--- src/rtl/mem_reader_mac.sv ---
// Dot-product reader: streams N element pairs from two 1-cycle-latency memories and accumulates a*b.
// Build option: define MEM_READER_MAC_SATURATE_EN to clamp the accumulator instead of wrapping.
//
// state | meaning
// IDLE  | waiting for start; len sampled on accept
// READ  | issuing reads at addresses 0..N-1
// DRAIN | accumulating the last element returned by memory
// HOLD  | result_valid high until result_ready

module mem_reader_mac #(
  parameter int DATA_WIDTH = 8,
  parameter int ADDR_WIDTH = 5,
  parameter int DEPTH      = 32,
  parameter int ACC_WIDTH  = 2*DATA_WIDTH+ADDR_WIDTH
) (
  input  logic                  clk,
  input  logic                  rst_n,
  input  logic                  start,
  input  logic [ADDR_WIDTH:0]   len,
  output logic                  rd_en_a,
  output logic [ADDR_WIDTH-1:0] rd_addr_a,
  input  logic [DATA_WIDTH-1:0] dout_a,
  output logic                  rd_en_b,
  output logic [ADDR_WIDTH-1:0] rd_addr_b,
  input  logic [DATA_WIDTH-1:0] dout_b,
  output logic [ACC_WIDTH-1:0]  result,
  output logic                  result_valid,
  input  logic                  result_ready,
  output logic                  busy,
  output logic                  done
);

  typedef enum logic [1:0] {IDLE, READ, DRAIN, HOLD} state_t;

  localparam logic [ADDR_WIDTH:0]   DEPTH_L  = (ADDR_WIDTH+1)'(DEPTH);
  localparam logic [ADDR_WIDTH:0]   N_ONE    = (ADDR_WIDTH+1)'(1);
  localparam logic [ADDR_WIDTH-1:0] ADDR_ONE = ADDR_WIDTH'(1);

  state_t                  state, state_nx;
  logic [ADDR_WIDTH:0]     n_q, n_clamp;
  logic [ADDR_WIDTH-1:0]   addr_q;
  logic                    valid_q;
  logic                    done_q;
  logic [ACC_WIDTH-1:0]    acc_q, acc_nx;
  logic                    last_addr;
  logic                    accept;
  logic [2*DATA_WIDTH-1:0] prod;
  logic [ACC_WIDTH:0]      prod_ext, sum;

  assign n_clamp   = (len > DEPTH_L) ? DEPTH_L : len;
  assign last_addr = ({1'b0, addr_q} == (n_q - N_ONE));
  assign accept    = (state == IDLE) && start;

  always_ff @(posedge clk) begin
    if (!rst_n) state <= IDLE;
    else        state <= state_nx;
  end

  always_comb begin
    state_nx = state;
    case (state)
      IDLE:    if (start) state_nx = (n_clamp == '0) ? HOLD : READ;
      READ:    if (last_addr) state_nx = DRAIN;
      DRAIN:   state_nx = HOLD;
      HOLD:    if (result_ready) state_nx = IDLE;
      default: state_nx = IDLE;
    endcase
  end

  // Unsigned product, widened by one bit so an overflow carry is visible.
  assign prod     = {{DATA_WIDTH{1'b0}}, dout_a} * {{DATA_WIDTH{1'b0}}, dout_b};
  assign prod_ext = (ACC_WIDTH+1)'(prod);
  assign sum      = {1'b0, acc_q} + prod_ext;

  always_comb begin
    acc_nx = sum[ACC_WIDTH-1:0];
`ifdef MEM_READER_MAC_SATURATE_EN
    if (sum[ACC_WIDTH]) acc_nx = '1;
`else
    acc_nx = sum[ACC_WIDTH-1:0];
`endif
  end

  always_ff @(posedge clk) begin
    if (!rst_n) begin
      n_q     <= '0;
      addr_q  <= '0;
      valid_q <= 1'b0;
      done_q  <= 1'b0;
      acc_q   <= '0;
    end else begin
      valid_q <= (state == READ);
      done_q  <= (state == HOLD) && result_ready;
      if (accept) begin
        n_q    <= n_clamp;
        addr_q <= '0;
        acc_q  <= '0;
      end else begin
        if ((state == READ) && !last_addr) addr_q <= addr_q + ADDR_ONE;
        if (valid_q) acc_q <= acc_nx;
      end
    end
  end

  assign rd_en_a      = (state == READ);
  assign rd_en_b      = (state == READ);
  assign rd_addr_a    = addr_q;
  assign rd_addr_b    = addr_q;
  assign result       = acc_q;
  assign result_valid = (state == HOLD);
  assign busy         = (state != IDLE);
  assign done         = done_q;

endmodule

--- config.mk ---
export PLATFORM = asap7
export DESIGN_NAME = mem_reader_mac
export DESIGN_NICKNAME = d
export VERILOG_FILES = /design/src/rtl/mem_reader_mac.sv
export SDC_FILE = /design/constraint.sdc
export NUM_CORES = 1
export LEC_CHECK = 0
export BUFFER_PORTS_ARGS = -buffer_cell BUFx4_ASAP7_75t_R
export CAP_MARGIN = 5
export CORE_ASPECT_RATIO = 1.4
export CORE_UTILIZATION = 45
export CORNER = BC
export CTS_CLUSTER_SIZE = 30
export DETAILED_ROUTE_END_ITERATION = 10
export PLACE_DENSITY = 0.66
export SYNTH_ARGS = -nofsm -noshare
export SYNTH_HDL_FRONTEND = slang
export SYNTH_SLANG_ARGS = --single-unit
export TNS_END_PERCENT = 5
--- constraint.sdc ---
# times in ps, capacitances in fF
create_clock -name clk -period 890 [get_ports clk]
set_clock_uncertainty 5 [all_clocks]
set_input_delay 89 -clock clk [delete_from_list [all_inputs] [get_ports clk]]
set_output_delay 89 -clock clk [all_outputs]
set_load 1 [all_outputs]
==> flow_summary.ini, run 1 <==
[cts]
post-cts-setup-buffers = 0
clock-sinks = 36
cts_buffer_depth = 2
cts_hold_buf = 0
post_cts_resized = 0
cts_inserted_buffers = 5
clk_latency_ps = 42
cts.clk_slew.worst_paths_ps = 17
clock-root-buffer = BUFx4
h-tree-depth = 2
cts_tree = built

[yosys]
synth_nets = 618
yosysWarnings = 1
synth-async-reset-ratio = 0
synthFlopType = DFFHQNx1
netlist_area_um2 = 63.5
ys_seq_area_frac = 0.165
synth.avg_cell_area_um2 = 0.117
ys_types = 36
synth_cells = 544
ys_ff_latch = 36

[min_path]
holdPathEnd = valid_q
hold_start = state[1]
worstHoldPathCells = 1
hp-class = register to register

[sta]
fin_crit_sh = 0.559
final-setup-viol-count = 0
rsz0062_at_grt = false
worst_slack_ps = 393
fin_tns_setup_ps = 0
hold_violations = 0
worst_pin_slew_ps = 152
max-slew-margin-rel = 0.525
clock.fmax_ghz = 2.01
fin_crit_ps = 497
slew_viol_final = 0

[die]
die_h_um = 16.1
die_area_um2 = 193
core-area_um2 = 138
dieWidth_um = 12.0
initial_core_util = 0.462
fp-row-count = 51
num_io_pins = 62

[global_routing]
grt_max_degree = 25
grt_util_all_layers = 0.0756
grt_pass1_wl_mm = 1.97
grt_pass1_vias = 4329
grt_overflow = 0

[route]
first_pass_iters = 2
drc = 0
wl_m4_um = 48
drt-initial-drc-count = 75
vias = 4242
drt-m2-wl_um = 403
detail_route.vias_per_cell = 6.24
postRouteAntennaNets = 0
wl_per_cell_um = 1.68
finalWirelength_mm = 1.14
dr_wl_m3_um = 650

[critical_path]
r2r_start = result[5]
cp-start-kind = input port
crit_required_ps = 917
crit_fanout = 8
crit_arrival_ps = 524
worstReg2RegEnd = result[19]
cp-end-kind = register
r2r_cells = 15
critPathKind = input port to register
rrSetupSlack_ps = 433

[final_layout]
final_nets = 651
fillCellCount = 783
drive_gt1_frac = 0.400
layout_common_cells = INVx1, BUFx4, NAND2x1
antenna_cells = 0
syn_to_final_growth_pct = 11.8
layout_commonest_cell = INVx1

[placement]
gp_congestion = 0.509
place_ws_ps = 345
hpwlAfterDp_um = 996
portBuffers = 61

[power]
p_leak_uw = 0.0513
vdd_drop_max_mv = 1.69
p_per_area_nw_per_um2 = 5750
power_uw = 408

[status]
status = complete, no violations

[flow_run]
cap_violations = 0
==> metrics by stage <==
step | cells | hold slack (ps) | cell area, um2 | util
after floorplan | 544 | 39.1 | 63.5 | -
after global placement | 672 | 44.2 | 69.9 | 0.508
after detailed placement | 672 | 43.8 | 69.9 | 0.508
after CTS | 680 | 43.3 | 71.1 | 0.517
after global routing | 680 | 45.2 | 71.1 | 0.517
final | 680 | 42.8 | 71.1 | 0.517
==> where the power goes <==
| group | total, uW | switching, uW | internal (uW) |
|---|---|---|---|
| Combinational | 281 | 133 | 148 |
| Sequential | 73.1 | 5.93 | 67.1 |
| Clock | 54.3 | 21.8 | 32.5 |
==> registers in the layout, summed over array words and instances (netlist names) <==
name and cells:
done 1, n_q 6, rd_addr_a 5, result 21
state 2, valid_q 1
==> routing by layer <==
metal / global-route usage / part of all wire
M3: 0.176 / 0.57
M2: 0.153 / 0.35
M7: 0 / 0
M4: 0.0106 / 0.042
M5: 0.0223 / 0.032
M6: 0 / 0
==> Yosys cell counts, drive strengths merged, types with 5 or more instances <==
library cell	count	area share
OR3	9	0.012
NAND2	52	0.072
OR4	8	0.013
AND4	5	0.0080
AOI21	8	0.015
AO21	13	0.018
INV	98	0.067
AND2	52	0.073
OA21	17	0.027
FA	48	0.15
OA211	15	0.028
AND3	24	0.033
XOR2	16	0.041
XNOR2	43	0.11
OR2	9	0.012
OAI21	9	0.017
MAJ	12	0.025
NOR2	16	0.022
BUF	35	0.044
DFFHQN	36	0.17
==> layout make-up <==
class                           instances  area, um2  share of cell area
Multi-Input combinational cell        375       45.9               0.646
Timing Repair Buffer                   61       6.23              0.0876
Inverter                               98       4.29              0.0603
Tap cell                              102       2.97              0.0419
Sequential cell                        36       10.5               0.148
Clock buffer                            8       1.14              0.0160
==> worst max-delay path, cell delays in order <==
cell and delay, ps:
BUFx4 21, NAND2x1 17, FAx1 45, FAx1 56
XOR2x2 34, FAx1 35, INVx1 13, FAx1 24
INVx1 14, FAx1 26, MAJx2 29, AOI211x1 18
OA21x2 21, AO22x1 25, AO221x1 26, AND3x1 17
NOR3x1 10
==> cell families (layout without fill, tap and decap cells) <==
logic type	count (synthesis)	count (layout)	share of synthesized area
simple gates	180	180	0.257
compound gates	76	76	0.137
flops	36	36	0.165
xor+xnor	59	59	0.150
buf+inv	133	167	0.112
fa+ha+maj	60	60	0.179
==> worst max path at each step <==
stage               startpoint         end  slack, ps  depth (start not counted)
global route         dout_a[5]  result[19]        377                         17
detailed placement   dout_a[5]  result[19]        345                         17
global placement     dout_a[5]  result[19]        354                         17
CTS                  dout_a[5]  result[19]        392                         17
floorplan            dout_b[0]  result[19]        365                         17
finish               dout_a[5]  result[19]        393                         17
Power figures use the tool's default switching activity.
==> inputs of run 2 (changes only) <==
==> constraint.sdc (replaced) <==
# times in ps, capacitances in fF
create_clock -name clk -period 520 [get_ports clk]
set_clock_uncertainty 5 [all_clocks]
set_input_delay 52 -clock clk [delete_from_list [all_inputs] [get_ports clk]]
set_output_delay 52 -clock clk [all_outputs]
set_load 1 [all_outputs]
==> run 2 against run 1 <==
Net effect:
- clock-buffer cell count is the same
- clock power grew 71%
- worst setup slack lost 330 ps
- via count shrank 2.2%
==> flow_summary.ini, run 2 (synthesis gave the netlist of run 1 again) <==
[power]
vdd_drop_max_mv = 4.56
p_leak_uw = 0.0514
p_sw_frac = 0.393
comb_power_share = 0.688
internal_power_uw = 424
power_uw = 699
p_sw_uw = 274
clockPowerShare = 0.133
sequentialPowerShare = 0.179
p_per_area_nw_per_um2 = 9820

[critical_path]
slowest_stage = FAx1
max_stage_delay_ps = 57
crit_fanout = 8
critPathKind = input port to register
cp-start-kind = input port
critPathTopFamily = adder cells
crit_buf_inv = 3
crit_arrival_ps = 486
cp-end-kind = register
crit_chain = BUFx4, NAND2x1, FAx1, FAx1, XOR2x2, FAx1, INVx1, FAx1, INVx1, FAx1, MAJx2, AOI211x1, OA21x2, AO22x1, AO221x1, AND3x1, NOR3x1
crit_required_ps = 546
cpMostUsedCell = FAx1

[route]
wl_per_cell_um = 1.63
postRouteAntennaNets = 0
drc = 0
first_pass_iters = 4
finalWirelength_mm = 1.11
detail_route.vias_per_cell = 6.09
drt-initial-drc-count = 86
vias = 4147

[final_layout]
syn_to_final_growth_pct = 12.0
layout_commonest_cell = INVx1
fillCellCount = 761
final_nets = 652
largest_reg_flops = 21
fin_util = 0.517
layout_common_cells = INVx1, BUFx4, NAND2x1
antenna_cells = 0
drive_gt1_frac = 0.401

[sta]
fin_tns_setup_ps = 0
fin_crit_sh = 0.884
max-slew-margin-rel = 0.538
holdWs_ps = 20.1
clock.fmax_ghz = 2.18
rsz0062_at_grt = false
hold_violations = 0
worst_slack_ps = 60.3
final-setup-viol-count = 0
fin_crit_ps = 460
worst_pin_slew_ps = 148
slew_viol_final = 0

[die]
num_io_pins = 62
fp-row-count = 51
initial_core_util = 0.462
die_h_um = 16.1
die_area_um2 = 193
core-area_um2 = 138
dieWidth_um = 12.0

[global_routing]
grt_util_all_layers = 0.0734
grt_max_degree = 25
grt_pass1_wl_mm = 1.92
grt_pass1_vias = 4133
grt_overflow = 0

[cts]
clk_latency_ps = 42
clock-root-buffer = BUFx4
cts_inserted_buffers = 5
cts.clk_slew.worst_paths_ps = 17
h-tree-depth = 2
cts_buffer_depth = 2
post-cts-setup-buffers = 0
cts_hold_buf = 0
cts_tree = built
post_cts_resized = 0
clock-sinks = 36

[flow_run]
cap_violations = 0

[placement]
gp_congestion = 0.512
hpwlAfterDp_um = 961
place_ws_ps = 15.2
portBuffers = 61

[status]
status = complete, no violations

[min_path]
hp-class = input port to register
## run 2: cell types whose count changed in the layout (fill, tap and decap cells not counted)
cell   before  now
BUFx3       0    1
## run 2: power by group through the flow
stage / Sequential, uW / Combinational, uW / Clock [uW]
final: 125 / 481 / 92.9
after global routing: 126 / 503 / 96.4
after CTS: 125 / 482 / 94.2
after detailed placement: 129 / 482 / 0
after global placement: 129 / 479 / 0
after floorplan: 125 / 443 / 0
## run 2: path summary, 6_finish.rpt
path | start | slack [ps] | cells past startpoint | end
max | dout_a[5] | 60 | 17 | result[19]
min | result_ready | 20 | 2 | done
max reg2reg | result[5] | 65 | 15 | result[19]
min reg2reg | state[1] | 43 | 1 | valid_q
## run 2: layout make-up
class / instances / area (um2) / area share
Clock buffer: 8 / 1.14 / 0.0160
Multi-Input combinational cell: 375 / 45.9 / 0.646
Inverter: 98 / 4.29 / 0.0602
Timing Repair Buffer: 62 / 6.31 / 0.0887
Tap cell: 102 / 2.97 / 0.0418
Sequential cell: 36 / 10.5 / 0.148
## run 2: routing by layer
metal	part of all wire	wire [um]	global-route usage
M2	0.36	398	0.151
M3	0.56	620	0.166
M4	0.050	56	0.0148
M5	0.032	36	0.0211
M6	0	0	0
M7	0	0	0
## run 2: per-stage QoR
stage	area, um2	cells
3_5_place_dp	70.0	673
2_1_floorplan	63.5	544
3_3_place_gp	70.0	673
6_report	71.2	681
5_1_grt	71.2	681
4_1_cts	71.2	681
==> inputs of run 3 (changes only) <==
--- a/config.mk
+++ b/config.mk
@@ -12,7 +12,9 @@
 export CORNER = BC
 export CTS_CLUSTER_SIZE = 30
 export DETAILED_ROUTE_END_ITERATION = 10
-export PLACE_DENSITY = 0.66
+export PLACE_DENSITY_LB_ADDON = 0.15
+export REMOVE_ABC_BUFFERS = 1
+export SLEW_MARGIN = 10
 export SYNTH_ARGS = -nofsm -noshare
 export SYNTH_HDL_FRONTEND = slang
 export SYNTH_SLANG_ARGS = --single-unit
==> run 3 against run 2 <==
Net effect:
- utilization up 0.085 points
- sequential power about the same
- flip-flop and latch count unchanged
- cell count unchanged
- critical path depth unchanged
- fmax up 0.29%
- critical path type unchanged
- critical endpoint unchanged
- largest power group unchanged
- highest routed layer unchanged
==> flow_summary.ini, run 3 (synthesis gave the netlist of run 1 again) <==
[die]
die_h_um = 16.1
fp-row-count = 51
die_area_um2 = 193
initial_core_util = 0.462
dieWidth_um = 12.0
core-area_um2 = 138
num_io_pins = 62

[cts]
clk_latency_ps = 43
clock-sinks = 36
cts.clk_slew.worst_paths_ps = 19
cts_hold_buf = 0
h-tree-depth = 2
cts_inserted_buffers = 5
clock-root-buffer = BUFx4
post-cts-setup-buffers = 0
cts_tree = built
cts_buffer_depth = 2
post_cts_resized = 0

[global_routing]
grt_util_all_layers = 0.0760
grt_pass1_wl_mm = 1.95
grt_overflow = 0
grt_pass1_vias = 4303
grt_max_degree = 25

[critical_path]
worstReg2RegEnd = result[19]
slowest_stage = FAx1
r2r_cells = 15
cp-end-kind = register
max_stage_delay_ps = 58
crit_fanout = 10
critPathKind = input port to register
rrSetupSlack_ps = 63
crit_arrival_ps = 485
crit_required_ps = 547
r2r_start = result[5]
cp-start-kind = input port
cpMostUsedCell = FAx1
crit_chain = BUFx4, NAND2x1, FAx1, FAx1, XOR2x2, FAx1, INVx1, FAx1, INVx1, FAx1, MAJx2, AOI211x1, OA21x2, AO22x1, AO221x1, AND3x1, NOR3x1

[min_path]
hp-class = input port to register
holdPathEnd = done
hold_start = result_ready
worstHoldPathCells = 2

[power]
sequentialPowerShare = 0.175
p_per_area_nw_per_um2 = 9990
clockPowerShare = 0.144
comb_power_share = 0.681
p_leak_uw = 0.0515
vdd_drop_max_mv = 3.43
internal_power_uw = 431
p_sw_frac = 0.394
p_sw_uw = 281

[final_layout]
syn_to_final_growth_pct = 12.2
largest_reg_flops = 21
drive_gt1_frac = 0.401
layout_commonest_cell = INVx1
fillCellCount = 758
antenna_cells = 0
final_nets = 652
fin_cells = 681
layout_common_cells = INVx1, BUFx4, NAND2x1

[status]
status = complete, no violations

[route]
vias = 4235
finalWirelength_mm = 1.17
first_pass_iters = 3
wl_per_cell_um = 1.72
postRouteAntennaNets = 0
detail_route.vias_per_cell = 6.22
drc = 0
drt-initial-drc-count = 106

[sta]
final-setup-viol-count = 0
max-slew-margin-rel = 0.545
rsz0062_at_grt = false
clock.fmax_ghz = 2.18
worst_pin_slew_ps = 145
hold_violations = 0
fin_crit_sh = 0.881
slew_viol_final = 0
fin_tns_setup_ps = 0
fin_crit_ps = 458

[flow_run]
cap_violations = 0

[placement]
gp_congestion = 0.515
hpwlAfterDp_mm = 1.01
dp_cells = 673
portBuffers = 61
run 3: worst max-delay path, delay by kind of cell:
family | cells | cell delay, ps
AND/OR/NAND/NOR | 3 | 42
XOR/XNOR | 1 | 34
buffers and inverters | 3 | 50
adder cells (fa/ha/maj) | 6 | 213
AO/OA/AOI/OAI | 4 | 89
run 3: cell type report:
type | instances | area, um2 | share of cell area
Clock buffer | 7 | 1.18 | 0.0166
Clock inverter | 1 | 0.0729 | 0.00102
Inverter | 98 | 4.29 | 0.0601
Multi-Input combinational cell | 375 | 45.9 | 0.645
Sequential cell | 36 | 10.5 | 0.147
Tap cell | 102 | 2.97 | 0.0417
Timing Repair Buffer | 62 | 6.31 | 0.0886
run 3: through the flow:
step | worst slack (ps) | util | hold WS, ps | instance area (um2) | total power, uW
3_3_place_gp | 21.4 | 0.509 | 40.1 | 70.0 | 612
3_5_place_dp | 15.2 | 0.509 | 41.3 | 70.0 | 616
2_1_floorplan | 60.9 | - | 39.1 | 60.7 | 555
5_1_grt | 40.2 | 0.518 | 17.1 | 71.3 | 738
6_report | 61.6 | 0.518 | 18.9 | 71.3 | 712
4_1_cts | 61.0 | 0.518 | 17.4 | 71.3 | 716
run 3: how the worst max path moves through the flow:
stage | from | endpoint | slack, ps | cells after the start
CTS | result[5] | result[19] | 61 | 15
global route | result[5] | result[19] | 40 | 15
global placement | dout_b[0] | result[19] | 21 | 17
finish | dout_b[0] | result[19] | 62 | 17
detailed placement | dout_b[3] | result[16] | 15 | 16
floorplan | dout_a[5] | result[19] | 61 | 16
run 3: layer usage:
metal  vias to the layer above  wire length [um]  global-route usage  part of all wire
M7                           -                 0                   0                 0
M6                           0                 0                   0                 0
M5                           0                48              0.0273             0.041
M4                          40                56              0.0140             0.048
M3                         144               632               0.170              0.54
M2                        2398               432               0.155              0.37
M1                        1653                 -                   -                 -
run 3: power by group through the flow:
stage | clock network, uW | registers [uW] | logic, uW
after floorplan | 0 | 127 | 428
after global placement | 0 | 129 | 484
after detailed placement | 0 | 129 | 487
after CTS | 104 | 125 | 487
after global routing | 107 | 125 | 506
final | 103 | 125 | 485
